`config.mk`:
```
export PLATFORM = ihp-sg13g2
export DESIGN_NAME = xalu_ctrl
export DESIGN_NICKNAME = d
export VERILOG_FILES = /design/src/rtl/xalu_pkg.sv /design/src/rtl/xalu_ctrl.sv
export SDC_FILE = /design/constraint.sdc
export NUM_CORES = 1
export LEC_CHECK = 0
export CELL_PAD_IN_SITES_DETAIL_PLACEMENT = 0
export CELL_PAD_IN_SITES_GLOBAL_PLACEMENT = 1
export CORE_MARGIN = 20
export CORE_UTILIZATION = 39
export CTS_BUF_LIST = sg13g2_buf_8
export DETAILED_ROUTE_END_ITERATION = 8
export DONT_BUFFER_PORTS = 1
export HOLD_SLACK_MARGIN = 0.1
export PLACE_DENSITY_LB_ADDON = 0.1
export SKIP_LAST_GASP = 1
export SYNTH_ARGS = -nofsm -noshare
export SYNTH_HDL_FRONTEND = slang
export SYNTH_SLANG_ARGS = --single-unit
```
`constraint.sdc`:
```
create_clock -name Clock -period 1.9 [get_ports Clock]
set_clock_uncertainty 0.1 [all_clocks]
set_input_delay 0.285 -clock Clock [delete_from_list [all_inputs] [get_ports Clock]]
set_output_delay 0.285 -clock Clock [all_outputs]
set_load 0.005 [all_outputs]
```
`src/rtl/xalu_pkg.sv`:
```
// xalu_pkg: op encodings, controller state type and default timing constants shared by the XALU controller.
package xalu_pkg;

    typedef enum logic [2:0] {
        OP_MULT  = 3'd0,
        OP_MULTU = 3'd1,
        OP_DIV   = 3'd2,
        OP_DIVU  = 3'd3,
        OP_MTHI  = 3'd4,
        OP_MTLO  = 3'd5,
        OP_MFHI  = 3'd6,
        OP_MFLO  = 3'd7
    } xalu_op_e;

    typedef enum logic [1:0] {
        ST_IDLE  = 2'd0,
        ST_ISSUE = 2'd1,
        ST_WAIT  = 2'd2
    } state_e;

    localparam int TIMEOUT_DEFAULT = 64;
    localparam int GRACE_DEFAULT   = 1;

    function automatic logic is_long_op(input logic [2:0] op);
        return ~op[2];
    endfunction

    function automatic logic is_read_op(input logic [2:0] op);
        return op == OP_MFHI || op == OP_MFLO;
    endfunction

endpackage

```
`src/rtl/xalu_ctrl.sv`:
```
// xalu_ctrl: sequences mult/div/move requests from the pipeline into the XALU and returns HI/LO reads.
module xalu_ctrl
    import xalu_pkg::*;
#(
    parameter int TIMEOUT_CYCLES = TIMEOUT_DEFAULT,
    parameter int GRACE_CYCLES   = GRACE_DEFAULT
) (
    input  logic        Clock,
    input  logic        Reset,
    input  logic        req_valid,
    input  logic [2:0]  req_op,
    input  logic [31:0] req_a,
    input  logic [31:0] req_b,
    output logic        req_ready,
    output logic        Stall,
    output logic [1:0]  Start,
    output logic [2:0]  XALUOp,
    output logic [31:0] RD1,
    output logic [31:0] RD2,
    input  logic        Busy,
    input  logic [31:0] HI,
    input  logic [31:0] LO,
    output logic        rd_valid,
    output logic [31:0] rd_data,
    output logic        err
);

    localparam int CW = $clog2(TIMEOUT_CYCLES + 1);

    state_e        state_q, state_d;
    logic [2:0]    op_q, op_d;
    logic [31:0]   a_q, a_d, b_q, b_d, rd_data_q, rd_data_d;
    logic          start_q, start_d, rd_valid_q, rd_valid_d, err_q, err_d;
    logic [CW-1:0] cnt_q, cnt_d;
    logic          accept, grace_done, timeout;

    assign req_ready  = state_q == ST_IDLE && !Busy;
    assign Stall      = req_valid & ~req_ready;
    assign accept     = req_valid & req_ready;
    assign grace_done = int'(cnt_q) >= GRACE_CYCLES;
    assign timeout    = int'(cnt_q) + 1 >= TIMEOUT_CYCLES;

    always_comb begin
        state_d    = state_q;
        op_d       = op_q;
        a_d        = a_q;
        b_d        = b_q;
        cnt_d      = '0;
        rd_valid_d = 1'b0;
        rd_data_d  = rd_data_q;
        err_d      = err_q;
        case (state_q)
            ST_IDLE: begin
                if (accept && is_read_op(req_op)) begin
                    rd_valid_d = 1'b1;
                    rd_data_d  = req_op == OP_MFHI ? HI : LO;
                end else if (accept) begin
                    state_d = ST_ISSUE;
                    op_d    = req_op;
                    a_d     = req_a;
                    b_d     = req_b;
                end
            end
            ST_ISSUE: state_d = is_long_op(op_q) ? ST_WAIT : ST_IDLE;
            ST_WAIT: begin
                // Busy may still read low right after Start, so it is ignored until the grace window passes
                if (!Busy && grace_done) begin
                    state_d = ST_IDLE;
                end else if (timeout) begin
                    state_d = ST_IDLE;
                    err_d   = 1'b1;
                end else begin
                    cnt_d = cnt_q + CW'(1);
                end
            end
            default: state_d = ST_IDLE;
        endcase
        start_d = state_d == ST_ISSUE;
    end

    always_ff @(posedge Clock or negedge Reset) begin
        if (!Reset) begin
            state_q    <= ST_IDLE;
            op_q       <= '0;
            a_q        <= '0;
            b_q        <= '0;
            start_q    <= 1'b0;
            cnt_q      <= '0;
            rd_valid_q <= 1'b0;
            rd_data_q  <= '0;
            err_q      <= 1'b0;
        end else begin
            state_q    <= state_d;
            op_q       <= op_d;
            a_q        <= a_d;
            b_q        <= b_d;
            start_q    <= start_d;
            cnt_q      <= cnt_d;
            rd_valid_q <= rd_valid_d;
            rd_data_q  <= rd_data_d;
            err_q      <= err_d;
        end
    end

    assign Start    = {1'b0, start_q};
    assign XALUOp   = op_q;
    assign RD1      = a_q;
    assign RD2      = b_q;
    assign rd_valid = rd_valid_q;
    assign rd_data  = rd_data_q;
    assign err      = err_q;

endmodule

```
`ihp-sg13g2_excerpts/config.mk`:
```
# Excerpt of ihp-sg13g2/config.mk
# A value set with ?= is a default, which the design's own settings replace.
export DONT_USE_CELLS += \
sg13g2_lgcp_1 \
sg13g2_sighold \
sg13g2_slgcp_1 \
sg13g2_dfrbp_2
export MIN_ROUTING_LAYER    ?= Metal2
export MAX_ROUTING_LAYER    ?= Metal5
```
`ihp-sg13g2_excerpts/tech.lef`:
```
# Excerpt of ihp-sg13g2/lef/sg13g2_tech.lef
LAYER Metal2
  TYPE ROUTING ;
  DIRECTION VERTICAL ;
  PITCH 0.48 ;
  WIDTH 0.20 ;
END Metal2
LAYER Metal3
  TYPE ROUTING ;
  DIRECTION HORIZONTAL ;
  PITCH 0.42 ;
  WIDTH 0.20 ;
END Metal3
LAYER Metal4
  TYPE ROUTING ;
  DIRECTION VERTICAL ;
  PITCH 0.48 ;
  WIDTH 0.20 ;
END Metal4
LAYER Metal5
  TYPE ROUTING ;
  DIRECTION HORIZONTAL ;
  PITCH 0.42 ;
  WIDTH 0.20 ;
END Metal5
# Excerpt of ihp-sg13g2/lef/sg13g2_stdcell.lef
SITE CoreSite
  CLASS CORE ;
  SIZE 0.48 BY 3.78 ;
END CoreSite
```
`ihp-sg13g2_excerpts/setRC.tcl`:
```
# Excerpt of ihp-sg13g2/setRC.tcl
# Resistance in kohm and capacitance in pF, per um of wire. Final timing uses extracted values instead.
set_layer_rc -layer Metal2 -resistance 2.53519E-03 -capacitance 1.69121E-04
set_layer_rc -layer Metal3 -resistance 1.54329E-03 -capacitance 1.82832E-04
set_layer_rc -layer Metal4 -resistance 6.31424E-04 -capacitance 1.66454E-04
set_layer_rc -layer Metal5 -resistance 6.84051E-04 -capacitance 8.57431E-05
set_wire_rc -signal -resistance 2.07259E-03 -capacitance 1.73072E-04
set_wire_rc -clock -resistance 2.48603E-03 -capacitance 1.44812E-04
```
`ihp-sg13g2_excerpts/cells.lib`:
```
/* An excerpt, not the whole library; the values are those that the flow read. Cells: for some kinds
   of gate, the type with the most total area after synthesis of the first run. Some cells of the
   worst setup path after layout of the first run are included. Delay tables are given for some arcs
   of that path. Where several tables fit an arc's edges, the slowest sets its delay; tables that
   set no delay on this path are left out. Other cells, attributes and tables are omitted. */
/* ihp-sg13g2/lib/sg13g2_stdcell_typ_1p20V_25C.lib */
library (sg13g2_stdcell_typ_1p20V_25C) {
  delay_model : table_lookup;
  capacitive_load_unit (1,pf);
  leakage_power_unit : "1pW";
  time_unit : "1ns";
  voltage_unit : "1V";
  input_threshold_pct_fall : 50;
  input_threshold_pct_rise : 50;
  nom_temperature : 25;
  nom_voltage : 1.2;
  output_threshold_pct_fall : 50;
  output_threshold_pct_rise : 50;
  slew_lower_threshold_pct_fall : 20;
  slew_lower_threshold_pct_rise : 20;
  slew_upper_threshold_pct_fall : 80;
  slew_upper_threshold_pct_rise : 80;
  operating_conditions (sg13g2_stdcell_typ_1p20V_25C) {
    process : 1;
    temperature : 25;
    voltage : 1.2;
  }
  lu_table_template (TIMING_DELAY_7x7ds1) {
    variable_1 : input_net_transition;
    variable_2 : total_output_net_capacitance;
  }
  cell (sg13g2_buf_1) {
    area : 7.2576;
    pin (X) {
      direction : "output";
      function : "A";
      max_capacitance : 0.3;
      timing () {
        related_pin : "A";
        timing_sense : positive_unate;
        timing_type : combinational;
        cell_fall (TIMING_DELAY_7x7ds1) {
          index_1 ("0.0186, 0.0966, 0.174, 0.3294, 0.6408, 1.263, 2.5074");
          index_2 ("0.001, 0.0234, 0.039, 0.0648, 0.108, 0.18, 0.3");
          values ( \
            "0.0526983, 0.107891, 0.142774, 0.200168, 0.296146, 0.455843, 0.722237", \
            "0.0854813, 0.142136, 0.177085, 0.234525, 0.330515, 0.491617, 0.756459", \
            "0.105421, 0.163464, 0.198522, 0.256115, 0.352066, 0.511884, 0.778005", \
            "0.132725, 0.194589, 0.229552, 0.287209, 0.383192, 0.54323, 0.809102", \
            "0.16867, 0.237272, 0.27227, 0.32979, 0.425438, 0.585066, 0.851331", \
            "0.212305, 0.292907, 0.329177, 0.387075, 0.482603, 0.641712, 0.908017", \
            "0.262584, 0.362418, 0.402889, 0.463657, 0.559591, 0.719389, 0.985341" \
          );
        }
      }
    }
    pin (A) {
      direction : "input";
      capacitance : 0.00226339;
    }
  }
  cell (sg13g2_buf_16) {
    area : 45.36;
    cell_leakage_power : 1385.39;
    pin (X) {
      direction : "output";
      function : "A";
      max_capacitance : 4.8;
    }
    pin (A) {
      direction : "input";
      capacitance : 0.0170499;
    }
  }
  cell (sg13g2_dfrbpq_1) {
    area : 48.9888;
    cell_leakage_power : 510.516;
    pin (Q) {
      direction : "output";
      function : "IQ";
      max_capacitance : 0.3;
    }
    pin (CLK) {
      direction : "input";
      capacitance : 0.00276968;
    }
    pin (D) {
      direction : "input";
      capacitance : 0.00141962;
    }
    pin (RESET_B) {
      direction : "input";
      capacitance : 0.00508666;
    }
    ff (IQ,IQN) {
      clear : "RESET_B'";
      clocked_on : "CLK";
      next_state : "D";
    }
  }
  cell (sg13g2_mux2_1) {
    area : 18.144;
    cell_leakage_power : 246.339;
    pin (X) {
      direction : "output";
      function : "(!S*A0)+(S*A1)";
      max_capacitance : 0.3;
      timing () {
        related_pin : "S";
        timing_sense : negative_unate;
        timing_type : combinational;
        when : "(A0 * !A1)";
        cell_rise (TIMING_DELAY_7x7ds1) {
          index_1 ("0.0186, 0.0966, 0.174, 0.3294, 0.6408, 1.263, 2.5074");
          index_2 ("0.001, 0.0234, 0.039, 0.0648, 0.108, 0.18, 0.3");
          values ( \
            "0.115562, 0.184804, 0.228487, 0.300162, 0.420002, 0.619189, 0.950864", \
            "0.148863, 0.218209, 0.261906, 0.333675, 0.453421, 0.652689, 0.984593", \
            "0.169573, 0.238893, 0.282511, 0.354227, 0.473924, 0.673092, 1.00505", \
            "0.198968, 0.268352, 0.312032, 0.383808, 0.503451, 0.702602, 1.03451", \
            "0.239616, 0.309238, 0.352924, 0.424786, 0.544443, 0.743686, 1.07545", \
            "0.291374, 0.361519, 0.405289, 0.477068, 0.596893, 0.796155, 1.12786", \
            "0.354329, 0.426147, 0.46997, 0.541779, 0.661602, 0.861093, 1.19323" \
          );
        }
      }
    }
    pin (A0) {
      direction : "input";
      capacitance : 0.00278055;
    }
    pin (A1) {
      direction : "input";
      capacitance : 0.00288461;
    }
    pin (S) {
      direction : "input";
      capacitance : 0.00505031;
    }
  }
  cell (sg13g2_nor2_1) {
    area : 7.2576;
    cell_leakage_power : 82.9235;
    pin (Y) {
      direction : "output";
      function : "!(A+B)";
      max_capacitance : 0.3;
    }
    pin (A) {
      direction : "input";
      capacitance : 0.00304068;
    }
    pin (B) {
      direction : "input";
      capacitance : 0.00291906;
    }
  }
}
```
After elaboration in Yosys (flattened, before gate mapping)

Index checks and enable logic that the tools add are counted.

Add/subtract/negate cells: 2
$lt $le $gt $ge: 2
Equal/unequal tests: 5
Muxes and demuxes: 12
Bitwise operators: 5
Reduce and logical (&&, ||, !) cells: 9

Operators by type and width:

| kind                | count |
|---|---|
| $mux 32             | 1 |
| $mux 7              | 3 |
| $mux 2              | 5 |
| $add 7x1->8 const B | 1 |
| $ge 8x7->1 const B  | 1 |
| $add 7x1->7 const B | 1 |
| $ge 7x1->1 const B  | 1 |
| $eq 3x3->1 const B  | 2 |
| $pmux 2 s3          | 1 |
| $reduce_and 3->1    | 2 |
| $eq 2x1->1 const B  | 2 |
| $logic_and 1x1->1   | 3 |
| $not 1->1           | 3 |
| $and 1x1->1         | 2 |
| $eq 2x2->1 const B  | 1 |
| $logic_not 2->1     | 1 |
| $mux 1              | 2 |
| $reduce_and 2->1    | 1 |
| $logic_not 1->1     | 1 |
| $logic_or 1x1->1    | 1 |

Register bits after elaboration: 111
Input bits: 135
Output and inout port bits: 105
Logic and storage cells: 44

Logic depth before layout (Yosys ltp)

Gate-level depths: netlist of the first run.

Word-level depth: 7
Mapped depth: 6
Mapped depth without buffers: 4

Least setup slack after synthesis of the first run

No wires, ideal clock.

Path kind: input to register
Start: in Busy
End: reg rd_data_q[0] (netlist: rd_data[0])
Setup time: 0.118 ns
Arrival: 0.941 ns
Data required time: 1.682 ns
Slack: 0.741 ns
Cell stages on the path: 6
Path buffers: 2
Cell sequence: nor3_2 -> nand2_2 -> or2_1 -> buf_8 -> buf_16 -> mux2_1

Cells in the longest elaborated chain, start to end: 5

RTL lines:

| what                              | RTL line         | text |
|---|---|---|
| from (decl)                       | xalu_ctrl.sv:20  | `input logic Busy,` |
| $logic_not 1->1                   | xalu_ctrl.sv:37  | `assign req_ready = state_q == ST_IDLE && !Busy;` |
| $logic_and 1x1->1                 | xalu_ctrl.sv:37  |  |
| $and 1x1->1                       | xalu_ctrl.sv:39  | `assign accept = req_valid & req_ready;` |
| $logic_and 1x1->1                 | xalu_ctrl.sv:54  | `if (accept && is_read_op(req_op)) begin` |
| $reduce_and 2->1 (no source line) | -                |  |
| to (signal assigned)              | xalu_ctrl.sv:100 | `rd_data_q <= rd_data_d;` |
| to (decl)                         | xalu_ctrl.sv:32  | `logic [31:0] a_q, a_d, b_q, b_d, rd_data_q, rd_data_d;` |

Every way passes these cells.
A chain may end at the register's enable or synchronous reset.

Worst setup path after layout of the first run

Start: reg state_q[0]
End: reg a_q[15] (netlist: RD1[15])

Cells in the longest elaborated chain, start to end: 6

RTL lines:

| what                                | RTL line        | text |
|---|---|---|
| from (decl)                         | xalu_ctrl.sv:30 | `state_e state_q, state_d;` |
| from (signal assigned)              | xalu_ctrl.sv:93 | `state_q <= state_d;` |
| $logic_not 2->1 *                   | xalu_ctrl.sv:37 |  |
| $logic_and 1x1->1 *                 | xalu_ctrl.sv:37 |  |
| via req_ready                       | xalu_ctrl.sv:14 | `output logic req_ready,` |
| $and 1x1->1 *                       | xalu_ctrl.sv:39 |  |
| $logic_and 1x1->1                   | xalu_ctrl.sv:54 |  |
| $not 1->1 (no source line)          | -               |  |
| $reduce_and 3->1 (no source line) * | -               |  |
| to (signal assigned)                | xalu_ctrl.sv:85 | `a_q <= '0;` |
| to (signal assigned)                | xalu_ctrl.sv:95 | `a_q <= a_d;` |
| to (decl)                           | xalu_ctrl.sv:32 |  |

Mark *: on every way through the listed nets, which the timed path passes. The rest lies on a longest branch.

The excerpt's cells in the synthesized netlist of the first run

Instances and area:

| cell                          | count | total area (µm²) |
|---|---|---|
| dfrbpq_1                      | 109   | 5339.8 |
| mux2_1                        | 126   | 2286.1 |
| buf_16                        | 8     | 362.9 |
| nor2_1                        | 9     | 65.3 |
| buf_1                         | 2     | 14.5 |
| types not in the excerpt (23) | 46    | 499.0 |
| all cells                     | 300   | 8567.6 |

Cell delays on the worst setup path of the routed design of the first run

Extracted parasitics: loads include the wires, and delays are computed at the effective capacitance, not at the whole load.

Path kind: register to register
Clock arrival at the launching flip-flop: 0.2269 ns

Arc by arc:

| cell     | arc    | edges      | input wire delay (ns) | input slew (ns) | fanout | load (pF) | arc delay (ns) |
|---|---|---|---|---|---|---|---|
| dfrbpq_1 | CLK->Q | rise->fall | 0.0000                | 0.0325          | 4      | 0.0237    | 0.2162 |
| nor3_2   | C->Y   | fall->rise | 0.0003                | 0.0785          | 4      | 0.0239    | 0.1702 |
| nand3_1  | B->Y   | rise->fall | 0.0002                | 0.1825          | 1      | 0.0039    | 0.1183 |
| buf_2    | A->X   | fall->fall | 0.0000                | 0.0751          | 5      | 0.0295    | 0.1257 |
| buf_1    | A->X   | fall->fall | 0.0009                | 0.0580          | 7      | 0.0409    | 0.1638 |
| buf_1    | A->X   | fall->fall | 0.0009                | 0.1317          | 7      | 0.0469    | 0.2037 |
| mux2_1   | S->X   | fall->rise | 0.0010                | 0.1503          | 1      | 0.0037    | 0.1717 |

Arrival: 1.4000 ns
Data required time: 1.9122 ns
Slack: 0.5123 ns

==> summary.md, run 1 <==
| Metric | Value |
|---|---|
| All-Layer GR Usage | `0.0685` |
| Failing checks | `fanout limit` |
| Most common cell on crit path | `buf_1` |
| Post-synthesis sequential area ratio | `0.623` |
| Setup bufs post-CTS | `0` |
| Global route overflow | `0` |
| Final hold viol count | `0` |
| Synth cell types | `28` |
| Worst-Margin Slew | `0.255 ns` |
| Main synth FF type | `dfrbpq_1` |
| CTS resizes | `0` |
| Peak supply drop | `4.10 mV` |
| Critical path's slowest cell | `dfrbpq_1` |
| Clk buf depth | `2` |
| Final worst-path cycle share | `0.730` |
| Worst Setup SP | `state_q[0]$_DFF_PN0_` |
| Num CTS Buffers | `17` |
| RSZ-0062 raised after global routing | `false` |
| Metal3 routed WL | `8500 um` |
| First-pass GRT wire length | `26000 um` |
| Drt pass-1 iters | `4` |
| Power Density | `738 nW/um^2` |
| Post-Synthesis Cells | `300` |
| Worst Hold Class | `in2async` |
| Die width | `188 um` |
| Vias in the first global route | `2999` |
| RePlAce Congestion | `0.612` |
| Clock root buffer master | `buf_8` |
| Final Setup Violations | `0` |
| Antenna diodes | `0` |
| Outcome | `finished, violations left` |
| Boundary Pins | `240` |
| Drt first-iter violations | `90` |
| # H-tree levels | `4` |
| Post-detailed-route count of antenna-violating nets | `0` |
| Most common cell in the netlist | `mux2_1` |
| Crit path required time | `1.91 ns` |
| Commonest cells in the netlist | `mux2_1, dfrbpq_1, nor2_1, buf_16, inv_1` |
| Crit path kind | `reg2reg` |
| CP top delay family | `buffers and inverters` |
| Crit path DAT | `1.40 ns` |
| Initial antenna violation count | `0` |
| Die height | `188 um` |
| CP Capture Type | `register` |
| Crit-path cells | `nor3_2 > nand3_1 > buf_2 > buf_1 > buf_1 > mux2_1` |
| Well-Tap Cells | `0` |
| Yosys reg bits | `109` |
| Worst-Skew Late Latency | `0.23 ns` |
| Worst Hold Slack | `0.0802 ns` |
| Final Util | `0.467` |
| Avg Inst Size Synth | `28.6 um^2` |
| Fill cells | `1136` |
| Num rows | `38` |
| DPL Wire Length | `13800 um` |
| Setup_tns | `0 ns` |
| Vias | `2595` |
| Post-CTS Hold Fix Bufs | `69` |
| Buffers & Inverters on Critical Path | `3` |
| Die area | `35400 um^2` |
| Metal2 Use GR | `0.164` |
| Share of layout cells above drive strength 1 | `0.0831` |
| Final Power | `7320 uW` |
| DR vias/cell | `6.54` |
| Layout Nets | `531` |
| GR Layer Usage Metal3 | `0.115` |
| Yosys top cell area share | `0.623` |
| Post-Synthesis Cell Area | `8570 um^2` |
| Initial Util | `0.403` |
| Metal4 WL | `15 um` |
| Routed len/inst | `45.7 um` |
| Leakage | `0.796 uW` |
| Rel. slew slack | `0.898` |
| Reg2Reg Launch Point | `state_q[0]$_DFF_PN0_` |
| Area leader, netlist | `dfrbpq_1` |
| Post-route DRC violation count | `0` |
| Max Cap Viol | `0` |
| Top cells by area, synth | `dfrbpq_1, mux2_1, buf_16, nor2_1, mux2_2` |
| Crit path time final | `1.39 ns` |
| Area grow syn2layout | `15.7%` |
| Metal4 Resource Use GR | `0` |
| Slowest Stage Delay on Critical Path | `0.22 ns` |
| Syn. warnings | `1` |
| Critical Path Fanout Max | `7` |
| Syn nets | `435` |
| Max Slew Vio Count | `0` |
| CP startpoint kind | `register` |
| CTS clk-pin slew, worst paths | `0.03 ns` |
| Port buffer count | `0` |
| Pin count of the biggest net entering global routing | `101` |
| Detailed-route wire length | `18200 um` |
| Max Freq | `721 MHz` |
| Pins over their fanout limit | `1` |
| Gr busiest metal | `Metal2` |
| Core area | `21200 um^2` |
| WL Metal2 | `9640 um` |
| Clk sinks | `109` |
| CTS tree | `built` |
==> layout by cell type, fill, tap and decap left out, drive strengths merged <==
cell type    instances
mux2               129
dfrbpq             109
dlygate4sd3         70
buf                 41
nor2                10
inv                  8
nand2                5
o21ai                4
xor2                 3
nand3                2
nor2b                2
and2                 2
and3                 2
xnor2                2
or2                  2
nor3                 1
nand2b               1
nor4                 1
nand4                1
a21oi                1
tielo                1
==> cell families after synthesis <==
| family | Yosys count | synth area share |
|---|---|---|
| compound gates | 5 | 0.00529 |
| xor+xnor | 5 | 0.00847 |
| buf+inv | 22 | 0.0576 |
| flops | 109 | 0.623 |
| mux | 129 | 0.274 |
| other cells | 1 | 0.000847 |
| simple gates | 29 | 0.0307 |
==> registers in the layout, indices dropped and copies added (netlist names) <==
| signal | count |
|---|---|
| RD1 | 32 |
| RD2 | 32 |
| XALUOp | 3 |
| cnt_q | 6 |
| err | 1 |
| rd_data | 32 |
| rd_valid | 1 |
| state_q | 2 |
==> layer usage <==
layer   share of wire  vias to the layer above
Metal1              -                     1330
Metal2           0.53                     1261
Metal3           0.47                        4
Metal4        0.00083                        0
Metal5              0                        -
==> power breakdown <==
group	internal [uW]	switching [uW]	total, uW
clock	658	541	1200
combinational	692	244	937
sequential	4570	612	5180
total	5920	1400	7320
==> per-stage QoR <==
step,instances,worst slack (ns),area [um^2]
2_1_floorplan,300,0.741,8570
3_3_place_gp,306,0.444,8340
3_5_place_dp,306,0.427,8340
4_1_cts,395,0.494,9890
5_1_grt,397,0.407,9910
6_report,397,0.512,9910
==> area by class of cell <==
type                       count  area, um^2  share of cell area
clock inverter                 3        16.3             0.00165
timing repair buffer          94        1390               0.141
sequential                   109        5340               0.539
clock buffer                  17         401              0.0405
inverter                       5        27.2             0.00275
tie                            1        7.26            0.000732
multi-input combinational    168        2730               0.275
==> worst paths after layout <==
kind | slack (ns) | end | cells after the start
max in group asynchronous | 0.92 | RD1[13]$_DFFE_PN0P_ | 2
max | 0.51 | RD1[15]$_DFFE_PN0P_ | 6
min in group Clock | 0.15 | XALUOp[2]$_DFFE_PN0P_ | 3
max reg2reg | 0.51 | RD1[15]$_DFFE_PN0P_ | 6
min | 0.08 | RD1[11]$_DFFE_PN0P_ | 0
min reg2reg | 0.20 | err$_DFFE_PN0P_ | 2
==> worst register-to-register path: cells and delay by family (launching register included) <==
kind,cells,stage delay (ns)
multiplexers,1,0.17
buffers and inverters,3,0.49
flip-flops,1,0.22
AND/OR/NAND/NOR,2,0.29
Power figures use the tool's default switching activity.
==> run 2: changes to the inputs <==
==> constraint.sdc (replaced) <==
create_clock -name Clock -period 1.38 [get_ports Clock]
set_clock_uncertainty 0.1 [all_clocks]
set_input_delay 0.207 -clock Clock [delete_from_list [all_inputs] [get_ports Clock]]
set_output_delay 0.207 -clock Clock [all_outputs]
set_load 0.005 [all_outputs]
==> summary.md, run 2 (synthesized netlist as in run 1, its figures left out) <==
| Metric | Value |
|---|---|
| Final Setup Violations | `0` |
| Fill cells | `1075` |
| Critical path's slowest cell | `dlygate4sd3_1` |
| Slowest Stage Delay on Critical Path | `0.38 ns` |
| Max Freq | `771 MHz` |
| Final worst-path cycle share | `0.940` |
| Detailed-route wire length | `19200 um` |
| Failing checks | `hold timing, fanout limit` |
| Die area | `35400 um^2` |
| WP depth | `8` |
| Initial Util | `0.403` |
| Vias | `2762` |
| CP startpoint kind | `primary input` |
| Final cell count without fillers | `455` |
| RSZ-0062 raised after global routing | `false` |
| Crit-path cells | `nand2_2 > nor2_2 > buf_8 > buf_8 > buf_4 > mux2_1 > dlygate4sd3_1 > mux2_1` |
| Worst-Margin Slew | `0.269 ns` |
| CP top delay family | `buffers and inverters` |
| Antenna diodes | `0` |
| Power Density | `941 nW/um^2` |
| All-Layer GR Usage | `0.0714` |
| Share of layout cells above drive strength 1 | `0.0835` |
| Final Power | `10200 uW` |
| Pins over their fanout limit | `1` |
| Global route overflow | `0` |
| Crit path required time | `1.40 ns` |
| Crit path DAT | `1.31 ns` |
| Initial antenna violation count | `0` |
| First-pass GRT wire length | `27000 um` |
| Layout Nets | `589` |
| Peak supply drop | `6.67 mV` |
| Pin count of the biggest net entering global routing | `110` |
| Drt pass-1 iters | `4` |
| FF+latch area | `5340 um^2` |
| Core area | `21200 um^2` |
| Crit path kind | `in2reg` |
| CTS tree | `built` |
| Port buffer count | `0` |
| Num CTS Buffers | `17` |
| DR vias/cell | `6.07` |
| Clk buf depth | `2` |
| Max Cap Viol | `0` |
| Worst-Skew Late Latency | `0.23 ns` |
| RePlAce Congestion | `0.636` |
| Placed cell count | `312` |
| Commonest non-fill, non-tap cell in the layout | `mux2_1` |
| Vias in the first global route | `3116` |
| DPL Wire Length | `13900 um` |
| Num rows | `38` |
| Drt first-iter violations | `128` |
| Routed len/inst | `42.1 um` |
| R2R cell count | `5` |
| Post-Place Worst Slack | `0.125 ns` |
| Die height | `188 um` |
| Worst Hold Class | `in2async` |
| Leakage | `0.757 uW` |
| Multi-input logic area | `2730 um^2` |
| # H-tree levels | `4` |
| Clock root buffer master | `buf_8` |
| Rel. slew slack | `0.893` |
| Crit path time final | `1.30 ns` |
| Worst Hold Slack | `-0.0192 ns` |
| Clk sinks | `109` |
| Setup_tns | `0 ns` |
| Final WS setup | `0.0827 ns` |
| Max Slew Vio Count | `0` |
| Final hold viol count | `23` |
| Area grow syn2layout | `26.6%` |
| CTS clk-pin slew, worst paths | `0.03 ns` |
| Buffers & Inverters on Critical Path | `4` |
| Critical Path Fanout Max | `8` |
| Boundary Pins | `240` |
| Die width | `188 um` |
| Post-detailed-route count of antenna-violating nets | `0` |
| Post-route DRC violation count | `0` |
| Outcome | `finished, violations left` |
| CP Capture Type | `register` |
| Well-Tap Cells | `0` |
| Highest-count cells in the layout ignoring fill and taps | `mux2_1, dlygate4sd3_1, dfrbpq_1` |
[run 2: power by group]
group / switching, uW / internal [uW] / total, uW
Clock: 732 / 905 / 1640
Sequential: 851 / 6290 / 7140
Combinational: 362 / 1060 / 1420
[run 2: cell type report]
cell class | count | area share
flip-flops and latches | 109 | 0.492
multi-input cells | 168 | 0.252
repair buffers | 152 | 0.215
clock buffers | 17 | 0.0370
inverters | 5 | 0.00251
clock inverters | 3 | 0.00151
tie cells | 1 | 0.000669
[run 2: worst register-to-register path, stage delays in order, from the launching register on]
cell	delay, ns
dfrbpq_1	0.19
nor3_2	0.13
nand2_2	0.09
dlygate4sd3_1	0.40
o21ai_1	0.09
and2_1	0.10
[run 2: metrics by stage]
| step | util | cell area [um^2] |
|---|---|---|
| 2_1_floorplan | - | 8570 |
| 3_3_place_gp | 0.396 | 8410 |
| 3_5_place_dp | 0.396 | 8410 |
| 4_1_cts | 0.494 | 10500 |
| 5_1_grt | 0.511 | 10900 |
| 6_report | 0.511 | 10900 |
[run 2: worst paths after layout]
kind,from,end,slack [ns]
min reg2reg,err$_DFFE_PN0P_,err$_DFFE_PN0P_,0.20
max,req_op[2],rd_data[9]$_DFFE_PN0P_,0.08
min in group Clock,HI[3],rd_data[3]$_DFFE_PN0P_,0.11
min,Reset,RD1[14]$_DFFE_PN0P_,-0.02
max reg2reg,state_q[1]$_DFF_PN0_,XALUOp[2]$_DFFE_PN0P_,0.16
max in group asynchronous,Reset,rd_data[24]$_DFFE_PN0P_,1.14
[run 2: routing by layer]
metal / wire [um] / vias up / GRT usage
Metal5: 0 / - / 0
Metal4: 37 / 0 / 0
Metal3: 8390 / 8 / 0.115
Metal2: 10700 / 1302 / 0.178
Metal1: - / 1452 / -
[run 2: repair_timing]
action	in CTS	in global routing
setup endpoints to repair	0	11
hold buffers	101	22
endpoints found under the hold margin	205	109
setup buffers	0	0
resized for setup	0	3
==> run 3: changes to the inputs <==
--- a/config.mk
+++ b/config.mk
@@ -9,11 +9,11 @@
 export CELL_PAD_IN_SITES_GLOBAL_PLACEMENT = 1
 export CORE_MARGIN = 20
 export CORE_UTILIZATION = 39
-export CTS_BUF_LIST = sg13g2_buf_8
 export DETAILED_ROUTE_END_ITERATION = 8
 export DONT_BUFFER_PORTS = 1
 export HOLD_SLACK_MARGIN = 0.1
 export PLACE_DENSITY_LB_ADDON = 0.1
+export SETUP_SLACK_MARGIN = 0.3
 export SKIP_LAST_GASP = 1
 export SYNTH_ARGS = -nofsm -noshare
 export SYNTH_HDL_FRONTEND = slang
==> summary.md, run 3 (synthesized netlist as in run 1, its figures left out) <==
| Metric | Value |
|---|---|
| Routed len/inst | `41.5 um` |
| # H-tree levels | `4` |
| WL Metal2 | `11100 um` |
| Fill cells | `972` |
| Metal4 WL | `59 um` |
| Pin count of the biggest net entering global routing | `110` |
| Clk buf depth | `2` |
| Num rows | `38` |
| Crit path time final | `1.13 ns` |
| CTS tree | `built` |
| Worst-Margin Slew | `0.264 ns` |
| Power Density | `944 nW/um^2` |
| Worst-Skew Late Latency | `0.29 ns` |
| Worst Hold Slack | `-0.0851 ns` |
| Crit path DAT | `0.83 ns` |
| Final Setup Violations | `0` |
| Max Slew Vio Count | `0` |
| Metal3 routed WL | `8780 um` |
| Drt pass-1 iters | `4` |
| Setup_tns | `0 ns` |
| Leakage | `0.717 uW` |
| Crit path kind | `reg2out` |
| Detailed-route wire length | `19900 um` |
| First-pass GRT wire length | `27300 um` |
| Failing checks | `hold timing, fanout limit` |
| RePlAce Congestion | `0.636` |
| Initial Util | `0.403` |
| Die area | `35400 um^2` |
| Num CTS Buffers | `17` |
| Final instance area | `12100 um^2` |
| Peak supply drop | `6.64 mV` |
| Boundary Pins | `240` |
| Pins over their fanout limit | `1` |
| Vias in the first global route | `3135` |
| Crit path required time | `1.07 ns` |
| Critical Path Fanout Max | `3` |
| DR vias/cell | `6.03` |
| Highest-count cells in the layout ignoring fill and taps | `dlygate4sd3_1, mux2_1, dfrbpq_1` |
| Clock root buffer master | `buf_8` |
| Area grow syn2layout | `41.0%` |
| Antenna diodes | `0` |
| Core area | `21200 um^2` |
| DPL Wire Length | `13900 um` |
| CP Capture Type | `output port` |
| All-Layer GR Usage | `0.0726` |
| Share of layout cells above drive strength 1 | `0.129` |
| Worst Hold Class | `in2async` |
| RSZ-0062 raised after global routing | `true` |
| Initial antenna violation count | `0` |
| CTS clk-pin slew, worst paths | `0.03 ns` |
| Rel. slew slack | `0.895` |
| Cell Area, Placed | `8510 um^2` |
| Placed cell count | `309` |
| Die height | `188 um` |
| Global route overflow | `0` |
| Drt first-iter violations | `101` |
| Port buffer count | `0` |
| Outcome | `finished, violations left` |
| Final worst-path cycle share | `0.821` |
| Die width | `188 um` |
| Final WS setup | `0.247 ns` |
| Final cell count without fillers | `481` |
| Post-Place Worst Slack | `0.0784 ns` |
| Vias | `2901` |
| Clk sinks | `109` |
| Max Freq | `882 MHz` |
| Layout Nets | `615` |
| Final hold viol count | `58` |
| Max Cap Viol | `0` |
| CP startpoint kind | `register` |
| Post-detailed-route count of antenna-violating nets | `0` |
| Post-route DRC violation count | `0` |
| Commonest non-fill, non-tap cell in the layout | `dlygate4sd3_1` |
| Well-Tap Cells | `0` |
[run 3: changes by cell type in the layout (fill, tap and decap cells not counted), sizes merged]
cell         before  now
buf              46   63
dlygate4sd3     123  132
[run 3: stage by stage]
step / hold WS, ns / total power, uW / util
after floorplan: 0.167 / 7860 / -
after global placement: 0.201 / 8430 / 0.401
after detailed placement: 0.201 / 8430 / 0.401
after CTS: -0.0677 / 11400 / 0.536
after global routing: -0.0920 / 11900 / 0.569
final: -0.0851 / 11400 / 0.569
[run 3: repair_timing]
| action | CTS | global route |
|---|---|---|
| hold buffers | 101 | 31 |
| gates resized for setup | 30 | 17 |
| endpoints found under the setup margin | 96 | 103 |
| pin swaps | 5 | 4 |
| setup buffers | 15 | 5 |
| hold endpoints to repair | 211 | 140 |
[run 3: layout make-up]
| type | instances | area, um^2 | area share |
|---|---|---|---|
| Sequential cell | 109 | 5340 | 0.442 |
| Timing Repair Buffer | 178 | 3200 | 0.265 |
| Multi-Input combinational cell | 168 | 2740 | 0.227 |
| Clock buffer | 17 | 749 | 0.0620 |
| Inverter | 5 | 27.2 | 0.00225 |
| Clock inverter | 3 | 16.3 | 0.00135 |
| Tie cell | 1 | 7.26 | 0.000601 |
[run 3: final timing paths]
| kind | start | end | slack [ns] | cells past startpoint |
|---|---|---|---|---|
| setup / recovery | state_q[1]$_DFF_PN0_ | Stall | 0.25 | 4 |
| hold / removal | Reset | RD2[24]$_DFFE_PN0P_ | -0.09 | 0 |
| setup reg to reg | state_q[1]$_DFF_PN0_ | RD2[10]$_DFFE_PN0P_ | 0.26 | 6 |
| hold reg to reg | XALUOp[1]$_DFFE_PN0P_ | XALUOp[1]$_DFFE_PN0P_ | 0.20 | 2 |
| max in group asynchronous | Reset | RD2[21]$_DFFE_PN0P_ | 1.13 | 0 |
| min in group Clock | req_valid | state_q[0]$_DFF_PN0_ | 0.11 | 4 |
[run 3: layer usage]
metal	part of all wire	GRT usage	vias up
Metal5	0	0	-
Metal4	0.0030	0	0
Metal3	0.44	0.118	9
Metal2	0.56	0.179	1389
Metal1	-	-	1503
[run 3: critical path, stage by stage, from the launching register on]
cell and delay, ns:
dfrbpq_2 0.18, nor3_2 0.12, buf_1 0.10, buf_2 0.09, nor2b_2 0.04
[run 3: where the power goes]
group,switching [uW],internal [uW]
Sequential,842,6300
Clock,877,1740
Combinational,399,1240
Total,2120,9280
